[config.mk]
export PLATFORM = asap7
export DESIGN_NAME = alu_flag_capture
export DESIGN_NICKNAME = d
export VERILOG_FILES = /design/src/rtl/alu_flag_capture.sv
export SDC_FILE = /design/constraint.sdc
export NUM_CORES = 1
export LEC_CHECK = 0
export BUFFER_PORTS_ARGS = -buffer_cell BUFx2_ASAP7_75t_R
export CAP_MARGIN = 20
export CORE_UTILIZATION = 45
export CORNER = BC
export DETAILED_ROUTE_END_ITERATION = 16
export GPL_TIMING_DRIVEN = 0
export HOLD_SLACK_MARGIN = 12.0
export PLACE_DENSITY = 0.79
export SETUP_SLACK_MARGIN = 2.0
export SLEW_MARGIN = 20
export SYNTH_ARGS = -nofsm -noshare
export SYNTH_HDL_FRONTEND = slang
export SYNTH_SLANG_ARGS = --single-unit
[constraint.sdc]
# times in ps, capacitances in fF
create_clock -name CLK -period 340 [get_ports CLK]
set_input_delay 68 -clock CLK [delete_from_list [all_inputs] [get_ports CLK]]
set_output_delay 68 -clock CLK [all_outputs]
set_load 3 [all_outputs]
[src/rtl/alu_flag_capture.sv]
// rtl/alu_flag_capture.sv - ALU result/carry capture with Z/N/C/V flag accumulation (optional STICKY_V_EN)
module alu_flag_capture #(
    parameter int N         = 4,
    parameter int CHAIN_MAX = 4
) (
    input  logic                             CLK,
    input  logic                             RST_N,
    input  logic                             IN_VALID,
    output logic                             IN_READY,
    input  logic [N-1:0]                     RESULT,
    input  logic                             CARRY_OUT,
    input  logic                             OP_A_MSB,
    input  logic                             OP_B_MSB,
    input  logic                             OP_SUB,
    input  logic                             CHAIN,
    input  logic                             CLEAR,
    output logic                             CARRY_FB,
    output logic                             FLAGS_VALID,
    output logic                             FLAG_Z,
    output logic                             FLAG_N,
    output logic                             FLAG_C,
    output logic                             FLAG_V,
    output logic                             CHAIN_ERR,
    output logic [$clog2(CHAIN_MAX+1)-1:0]   WORD_CNT
);

    localparam int CW = $clog2(CHAIN_MAX + 1);

    localparam logic [1:0] ST_IDLE  = 2'd0;
    localparam logic [1:0] ST_CHAIN = 2'd1;
    localparam logic [1:0] ST_DONE  = 2'd2;

    logic [1:0]    state_q, state_d;
    logic          zacc_q, zacc_d;
    logic [CW-1:0] cnt_q, cnt_d;
    logic          fb_q, fb_d;
    logic          fv_q, fv_d;
    logic          z_q, z_d;
    logic          n_q, n_d;
    logic          c_q, c_d;
    logic          v_q, v_d;
    logic          err_q, err_d;

    logic accept;
    logic word_zero;
    logic ovf;
    logic finalize;

    assign IN_READY  = RST_N & ~CLEAR;
    assign accept    = IN_VALID & IN_READY;
    assign word_zero = (RESULT == '0);
    assign ovf       = (OP_A_MSB ~^ (OP_B_MSB ^ OP_SUB)) & (OP_A_MSB ^ RESULT[N-1]);

    // Next-state: start/extend an operation on accept, publish flags on its last word
    always_comb begin
        state_d  = state_q;
        zacc_d   = zacc_q;
        cnt_d    = cnt_q;
        fb_d     = fb_q;
        fv_d     = fv_q;
        z_d      = z_q;
        n_d      = n_q;
        c_d      = c_q;
        v_d      = v_q;
        err_d    = err_q;
        finalize = 1'b0;
        if (accept) begin
            if (state_q == ST_CHAIN) begin
                zacc_d = zacc_q & word_zero;
                cnt_d  = cnt_q + 1'b1;
            end else begin
                zacc_d = word_zero;
                cnt_d  = CW'(1);
                fv_d   = 1'b0;
                err_d  = 1'b0;
            end
            // Force-terminate a chain that hits the word limit while still asking for more
            finalize = ~CHAIN | (cnt_d == CW'(CHAIN_MAX));
            if (finalize) begin
                state_d = ST_DONE;
                z_d     = zacc_d;
                n_d     = RESULT[N-1];
                c_d     = CARRY_OUT;
`ifdef STICKY_V_EN
                v_d     = v_q | ovf;
`else
                v_d     = ovf;
`endif
                err_d   = CHAIN;
                fv_d    = 1'b1;
                // A fresh operation takes its carry-in from the op select, not feedback
                fb_d    = 1'b0;
            end else begin
                state_d = ST_CHAIN;
                fb_d    = CARRY_OUT;
            end
        end
    end

    // State registers; reset and CLEAR both discard any partial operation
    always_ff @(posedge CLK) begin
        if (!RST_N || CLEAR) begin
            state_q <= ST_IDLE;
            zacc_q  <= 1'b1;
            cnt_q   <= '0;
            fb_q    <= 1'b0;
            fv_q    <= 1'b0;
            z_q     <= 1'b0;
            n_q     <= 1'b0;
            c_q     <= 1'b0;
            v_q     <= 1'b0;
            err_q   <= 1'b0;
        end else begin
            state_q <= state_d;
            zacc_q  <= zacc_d;
            cnt_q   <= cnt_d;
            fb_q    <= fb_d;
            fv_q    <= fv_d;
            z_q     <= z_d;
            n_q     <= n_d;
            c_q     <= c_d;
            v_q     <= v_d;
            err_q   <= err_d;
        end
    end

    assign CARRY_FB    = fb_q;
    assign FLAGS_VALID = fv_q;
    assign FLAG_Z      = z_q;
    assign FLAG_N      = n_q;
    assign FLAG_C      = c_q;
    assign FLAG_V      = v_q;
    assign CHAIN_ERR   = err_q;
    assign WORD_CNT    = cnt_q;

endmodule

# Word-level counts from Yosys, hierarchy flattened
# Index checks and enable logic that the tools add are counted.
# op_classes
add_sub_neg	1
eq_ne	3
muxes	8
bitwise	10
reduce_logical	5
# ops
operator	count
$mux W3	2
$mux W1	5
$and A1 B1 Y1	4
$logic_not A4 Y1	1
$reduce_and A2 Y1	2
$add A3 B1 Y3 const B	1
$eq A3 B3 Y1 const B	1
$eq A2 B1 Y1 const B	1
$mux W2	1
$ne A2 B1 Y1 const B	1
$not A1 Y1	2
$xor A1 B1 Y1	2
$logic_not A1 Y1	1
$logic_or A1 B1 Y1	1
$or A1 B1 Y1	1
$xnor A1 B1 Y1	1
# totals
ff_bits	13
input_bits	13
output_inout_bits	11

# Depth between registers and ports, before layout
# Gate-level depths: netlist (run 1).
# depth
word_depth	8
depth_mapped	4
mapped_depth_nobuf	4

# Worst setup path after synthesis (run 1)
# No wires, ideal clock.
# synth_path
path_type	input to output
from	input port CLEAR
to	output port IN_READY
arrival_ps	122.9
required_time_ps	272.0
setup_slack_ps	149.1
cell_stages	3
n_path_buf	0
cell_sequence	INVx1 > NAND2x1 > INVx2
# synth_via
elab_chain_cells	2
# synth_lines
element	line	source
start: declaration	16	input logic CLEAR,
$not A1 Y1	49	assign IN_READY = RST_N & ~CLEAR;
$and A1 B1 Y1	49	
end: declaration	9	output logic IN_READY,
# Every way passes these cells.

# Worst setup path after layout (run 1)
# Ends and elaborated chain as after synthesis.

==> flow_summary_export.csv, run 1 <==
group,metric,value,unit
finish,seqCellArea,3.791,um2
sta,hold_viol_final,0,
worst_setup_path,start_kind,"input port",
finish,final_cells,144,
clocking,ctsHoldBuffers,0,
clocking,clk_latency,31,ps
worst_setup_path,cp_cell_sequence,"BUFx2, INVx1, NAND2x1, INVx2, BUFx2",
die,core,21.56,um2
finish,nFillCells,126,
worst_setup_path,r2r_cells,4,
synth,netlist.area_leader.share,0.3730,
finish,syn_to_final_growth,28.41,%
pwr,p_leak,7.124,nW
clocking,clock_path_buffers,2,
synth,synth_comb_area_leader,"compound AO/OA/AOI/OAI gates",
clocking,cts_setup_buffers,0,
worst_setup_path,cp_data_required_time,272,ps
route,drtIter0Drc,16,
route,ant_nets,0,
die,die_area,45.59,um2
worst_setup_path,critPathMaxStageDelay,33,ps
pwr,totalPowerFinal,114.8,uW
sta,timing.fmax,4303,MHz
grt,grt_util_m4,0.02695,
sta,fin_hold_ws,42.79,ps
clocking,post_cts_resized,0,
sta,finalCritPeriodShare,0.6835,
sta,worst_slew_pin_slew,65.41,ps
route,route.m3.wl,96,um
finish,nets,124,
die,fp.dieW,6.752,um
pwr,p_seq_frac,0.528,
sta,finClkSkew,1.821,ps
synth,synthDistinctLibCells,26,
die,die_h,6.752,um
finish,multi_input_area,5.351,um2
sta,period_minus_slack,232.4,ps
sta,rsz0062_at_grt,"no",
pwr,power.density,8798,mW/mm2
synth,netlist_area,10.16,um2
grt,grt_pass1_vias,836,
route,drt_wl_total,198,um
pwr,comb_power_share,0.165,
finish,final_common_cell,"BUFx2",
clocking,clk_pin_slew_worst_paths,19,ps
synth,syn_inst,84,
clocking,tritoncts,"built",
sta,slew_viol_final,0,
route,dr_total_vias,846,
synth,yosysTopAreaCell,"DFFHQNx1",
place,dp_slack,108.5,ps
worst_setup_path,critPathSlowestCell,"NAND2x1",
synth,yosysWarnings,1,
grt,gr-usage-m3,0.1238,
grt,grt_usage,0.05813,
die,io_pins,24,
synth,synth-adder-area-share,0,
synth,synth_compound_area_frac,0.2769,
worst_setup_path,crit_type,"input port to output pin",
sta,finalSetupTns,0,ps
clocking,cts-buffers-inserted,3,
finish,antenna_cells,0,
grt,grt_max_degree,11,
pwr,ir_drop,2.652,mV
synth,syn_avg_cell_area,0.1210,um2
sta,setup_violations,0,
worst_setup_path,cp.arrival,164,ps
grt,busiest_layer,"M3",
die,rows,17,
route,drt_drc_violations_left,0,
place,dp_cells,140,
route,wl_m2,71,um
die,initial_utilization,0.4712,
synth,synth_seq_area_share,0.3730,
worst_setup_path,crit_top_cell,"BUFx2",
worst_setup_path,cp_max_fo,8,
route,viasPerCell,5.875,
route,wl_m4,17,um
worst_setup_path,critPathCaptureType,"output pin",
pwr,p_sw,31.69,uW
place,dp_hpwl,159.3,um
synth,synthTopCellsByArea,"DFFHQNx1, INVx1, AOI221x1",
clocking,clkSinkCount,13,
grt,grt_use_m2,0.1116,
grt,grt.overflow.total,0,
hold_path,whs_path_depth,1,
synth,synth-simple-area-share,0.2339,
finish,drive_gt1_frac,0.3818,
clocking,ctsHtreeMaxLevel,1,
hold_path,hp-class,"flop to flop",
finish,most-common-layout-cells,"BUFx2, INVx1, DFFHQNx1",
clocking,clockRootBuffer,"BUFx2",
place,place_congestion,0.4979,
synth,yosys.area_share.xor_xnor,0.01578,
route,firstDrtPassIters,2,
status,status,"finished clean",
grt,grt_pass1_wl,332,um
pwr,swShare,0.2760,
synth,synth-seq-cells,13,
pwr,p_clk_frac,0.307,
sta,maxSlewHeadroom,0.7956,
sta,worst_slack,107.6,ps
pwr,cellInternalPower,83.12,uW
route,wire_per_inst,1.375,um
run,drv_cap,0,
place,port_buffers,22,
synth,synth_nets,97,
## path summary, 6_finish.rpt
| path | from | to | slack (ps) |
|---|---|---|---|
| worst max-delay path | CLEAR | IN_READY | 108 |
| worst min-delay path | FLAG_N | FLAG_N | 43 |
| worst max register to register | state_q[1] | FLAG_C | 179 |
| worst min register to register | FLAG_N | FLAG_N | 43 |
## state kept, by name, summed over array words and instances, names as in the netlist
signal	flops
zacc_q	1
FLAG_Z	1
state_q	2
FLAGS_VALID	1
FLAG_V	1
CHAIN_ERR	1
FLAG_N	1
CARRY_FB	1
FLAG_C	1
WORD_CNT	3
## stage by stage
step / utilization / cell area [um2]
after CTS: 0.6051 / 13.05
final: 0.6051 / 13.05
after detailed placement: 0.5916 / 12.76
after global routing: 0.6051 / 13.05
after floorplan: - / 10.16
after global placement: 0.5916 / 12.76
## synth_stat cells, drive strengths merged
cell	instances
AND2	1
BUF	2
OA211	2
INV	19
NOR2	4
AOI211	1
OR4	2
AOI221	3
OR2	1
AND4	2
OR3	5
DFFHQN	13
XOR2	1
AOI22	1
OAI21	1
OA21	4
AO221	1
AND3	5
AOI21	2
NAND2	5
AO21	7
AO32	1
OR5	1
## logic make-up after synthesis
kind of cell / after synthesis
buf+inv: 21
compound gates: 23
flops: 13
xor+xnor: 1
simple gates: 26
## power groups by stage
stage	Combinational (mW)	Clock [mW]	Sequential, mW
CTS	0.0190	0.0358	0.0606
global placement	0.0187	0	0.0627
global route	0.0197	0.0376	0.0606
detailed placement	0.0189	0	0.0627
finish	0.0190	0.0353	0.0606
floorplan	0.0127	0	0.0626
## final cells by class
class,instances,share of cell area
sequential,13,0.2905
timing repair buffer,22,0.1229
buffer,2,0.01117
clock buffer,4,0.02235
inverter,19,0.06704
tap,34,0.07598
multi-input combinational,50,0.4101
## critical path, delay by kind of cell
| kind | cells | cell delay [ps] |
|---|---|---|
| buf+inv | 4 | 61 |
| simple gates | 1 | 33 |
## metal layers
layer | share of wire | up-vias
M1 | - | 340
M2 | 0.36 | 448
M3 | 0.48 | 42
M4 | 0.086 | 16
M5 | 0.066 | 0
M6 | 0 | 0
M7 | 0 | -
Power figures use the tool's default switching activity.
==> run 2, diff against run 1 <==
--- a/config.mk
+++ b/config.mk
@@ -5,6 +5,7 @@
 export SDC_FILE = /design/constraint.sdc
 export NUM_CORES = 1
 export LEC_CHECK = 0
+export ABC_AREA = 1
 export BUFFER_PORTS_ARGS = -buffer_cell BUFx2_ASAP7_75t_R
 export CAP_MARGIN = 20
 export CORE_UTILIZATION = 45
@@ -12,7 +13,7 @@
 export DETAILED_ROUTE_END_ITERATION = 16
 export GPL_TIMING_DRIVEN = 0
 export HOLD_SLACK_MARGIN = 12.0
-export PLACE_DENSITY = 0.79
+export PLACE_DENSITY = 0.81
 export SETUP_SLACK_MARGIN = 2.0
 export SLEW_MARGIN = 20
 export SYNTH_ARGS = -nofsm -noshare
==> constraint.sdc (replaced) <==
# times in ps, capacitances in fF
create_clock -name CLK -period 200 [get_ports CLK]
set_input_delay 40 -clock CLK [delete_from_list [all_inputs] [get_ports CLK]]
set_output_delay 40 -clock CLK [all_outputs]
set_load 3 [all_outputs]
==> run 2 against run 1 <==
Compared with the run above:
- flip-flop and latch count unchanged
- sequential share of layout area fell by 0.38 points
- total power is 69% higher
- critical path depth grew 1
- hold slack got worse by 21 ps
- cell area increased by 1.3%
- clock skew about the same
- non-clock buffer count stayed put
- sequential power up 68%
- clock-buffer cell count did not move
- largest cell class unchanged
==> flow_summary_export.csv, run 2 <==
group,metric,value,unit
status,status,"finished clean",
synth,syn_avg_cell_area,0.1222,um2
finish,antenna_cells,0,
clocking,cts_setup_buffers,0,
place,dp_hpwl,139.3,um
pwr,p_seq_frac,0.527,
clocking,clock_path_buffers,2,
route,highest_layer,"M5",
worst_setup_path,critPathSlowestCell,"DFFHQNx1",
pwr,p_sw,53.01,uW
clocking,ctsHtreeMaxLevel,1,
pwr,cellInternalPower,141.2,uW
sta,setup_violations,0,
worst_setup_path,start_kind,"flop",
route,ant_nets,0,
pwr,p_clk_frac,0.302,
sta,hold_viol_final,0,
synth,synthDistinctLibCells,20,
die,io_pins,24,
synth,yosysWarnings,1,
synth,synth-adder-area-share,0,
synth,ys_async_sr_fraction,0,
sta,finalSetupTns,0,ps
synth,netlist.area_leader.share,0.3693,
synth,synth-simple-area-share,0.2912,
pwr,swShare,0.2729,
sta,period_minus_slack,150.8,ps
synth,synth_compound_area_frac,0.2230,
finish,syn_to_final_growth,28.84,%
die,core,21.56,um2
route,drt_drc_violations_left,0,
worst_setup_path,path_delay_family,"simple AND/OR/NAND/NOR gates",
worst_setup_path,cp.arrival,175,ps
sta,worst_slack,49.21,ps
grt,grt_pass1_wl,270,um
clocking,cts-buffers-inserted,3,
worst_setup_path,critPathMaxStageDelay,48,ps
route,firstDrtPassIters,2,
pwr,p_leak,7.886,nW
route,wire_per_inst,1.069,um
clocking,clockRootBuffer,"BUFx2",
clocking,post_cts_resized,0,
finish,final_cells,145,
place,port_buffers,23,
sta,maxSlewHeadroom,0.8740,
grt,grt.overflow.total,0,
grt,grt_pass1_vias,748,
sta,timing.fmax,6632,MHz
synth,synth_top_flop_cell,"DFFHQNx1",
synth,yosysMostFrequentCell,"INVx1",
synth,yosys.area_share.xor_xnor,0.01563,
die,die_h,6.775,um
worst_setup_path,cp_max_fo,9,
finish,most-common-layout-cells,"BUFx2, INVx1, DFFHQNx1",
route,route.m3.wl,73,um
clocking,tritoncts,"built",
clocking,ctsHoldBuffers,0,
finish,drive_gt1_frac,0.3964,
route,wl_m4,17,um
sta,slew_viol_final,0,
worst_setup_path,critPathBufInv,0,
pwr,comb_power_share,0.171,
pwr,totalPowerFinal,194.3,uW
clocking,clk_pin_slew_worst_paths,18,ps
synth,syn_inst,84,
die,fp.dieW,6.775,um
hold_path,hp-class,"input port to flop",
clocking,clkSinkCount,13,
place,place_area,12.93,um2
run,drv_cap,0,
place,dp_slack,37.48,ps
route,viasPerCell,4.821,
place,place_congestion,0.4804,
sta,worst_slew_pin_slew,40.33,ps
finish,nets,125,
worst_setup_path,cp_data_required_time,224,ps
route,drt_wl_total,155,um
place,dp_cells,141,
sta,finClkSkew,1.772,ps
sta,fin_hold_ws,21.35,ps
pwr,power.density,14690,mW/mm2
worst_setup_path,crit_type,"flop to flop",
route,drtIter0Drc,5,
worst_setup_path,critPathCaptureType,"flop",
die,initial_utilization,0.4760,
grt,grt_usage,0.04777,
route,wl_m2,55,um
finish,final_common_cell,"BUFx2",
worst_setup_path,cp_cell_sequence,"NOR2x2, NAND2x2, OAI21x1, NAND2x2, AND2x4, NOR2x2",
pwr,ir_drop,4.782,mV
sta,finalCritPeriodShare,0.7539,
synth,netlist_area,10.26,um2
grt,grt_max_degree,10,
synth,synth_common_cells,"INVx1, DFFHQNx1, OAI21x1",
die,rows,17,
synth,yosysTopAreaCell,"DFFHQNx1",
sta,rsz0062_at_grt,"no",
synth,synth_comb_area_leader,"simple AND/OR/NAND/NOR gates",
route,dr_total_vias,699,
die,die_area,45.90,um2
finish,largest_reg_flops,3,
finish,fin_area,13.22,um2
synth,synth_seq_area_share,0.3693,
synth,synthTopCellsByArea,"DFFHQNx1, OAI21x1, INVx1",
synth,synth_nets,97,
synth,synth-seq-cells,13,
finish,utilization,0.6133,
clocking,clk_latency,30,ps
## run 2: cell count changes after synthesis, moves of 3 or more
cell	change
AOI221x1	-3
OR3x1	-5
OA21x2	-3
NAND2x1	+3
OAI21x1	+8
INVx1	+3
NOR2x2	+3
NAND2x2	+3
## run 2: path summary, 6_finish.rpt
path                                   from  endpoint  slack (ps)  depth (start not counted)
worst max-delay path            WORD_CNT[0]    FLAG_V          49                          6
worst min-delay path              CARRY_OUT    FLAG_C          21                          3
worst max register to register  WORD_CNT[0]    FLAG_V          49                          6
worst min register to register     CARRY_FB  CARRY_FB          36                          1
## run 2: final cells by class
cell class | count | area, um2
clock buffer | 4 | 0.2916
multi-input combinational | 49 | 5.438
fill | 127 | 8.340
tap | 34 | 0.9914
sequential | 13 | 3.791
inverter | 21 | 0.9477
timing repair buffer | 23 | 1.677
buffer | 1 | 0.08748
## run 2: metal layers
| metal | track usage | up-vias |
|---|---|---|
| M1 | - | 311 |
| M2 | 0.08872 | 340 |
| M3 | 0.09451 | 31 |
| M4 | 0.03080 | 17 |
| M5 | 0.02069 | 0 |
| M6 | 0 | 0 |
| M7 | 0 | - |
## run 2: cells by family (layout without fill, tap and decap cells)
group / Yosys count / count (layout)
simple gates: 28 / 28
xor+xnor: 1 / 1
buf+inv: 22 / 49
flops: 13 / 13
compound gates: 20 / 20
## run 2: tightest hold or removal path: stages
cell,delay [ps]
BUFx2,12
INVx1,7
OAI21x1,6
## run 2: power groups by stage
stage | Combinational (mW) | Sequential (mW) | Clock [mW]
CTS | 0.0336 | 0.102 | 0.0587
finish | 0.0332 | 0.102 | 0.0586
floorplan | 0.0231 | 0.106 | 0
detailed placement | 0.0335 | 0.106 | 0
global route | 0.0348 | 0.102 | 0.0615
global placement | 0.0331 | 0.106 | 0
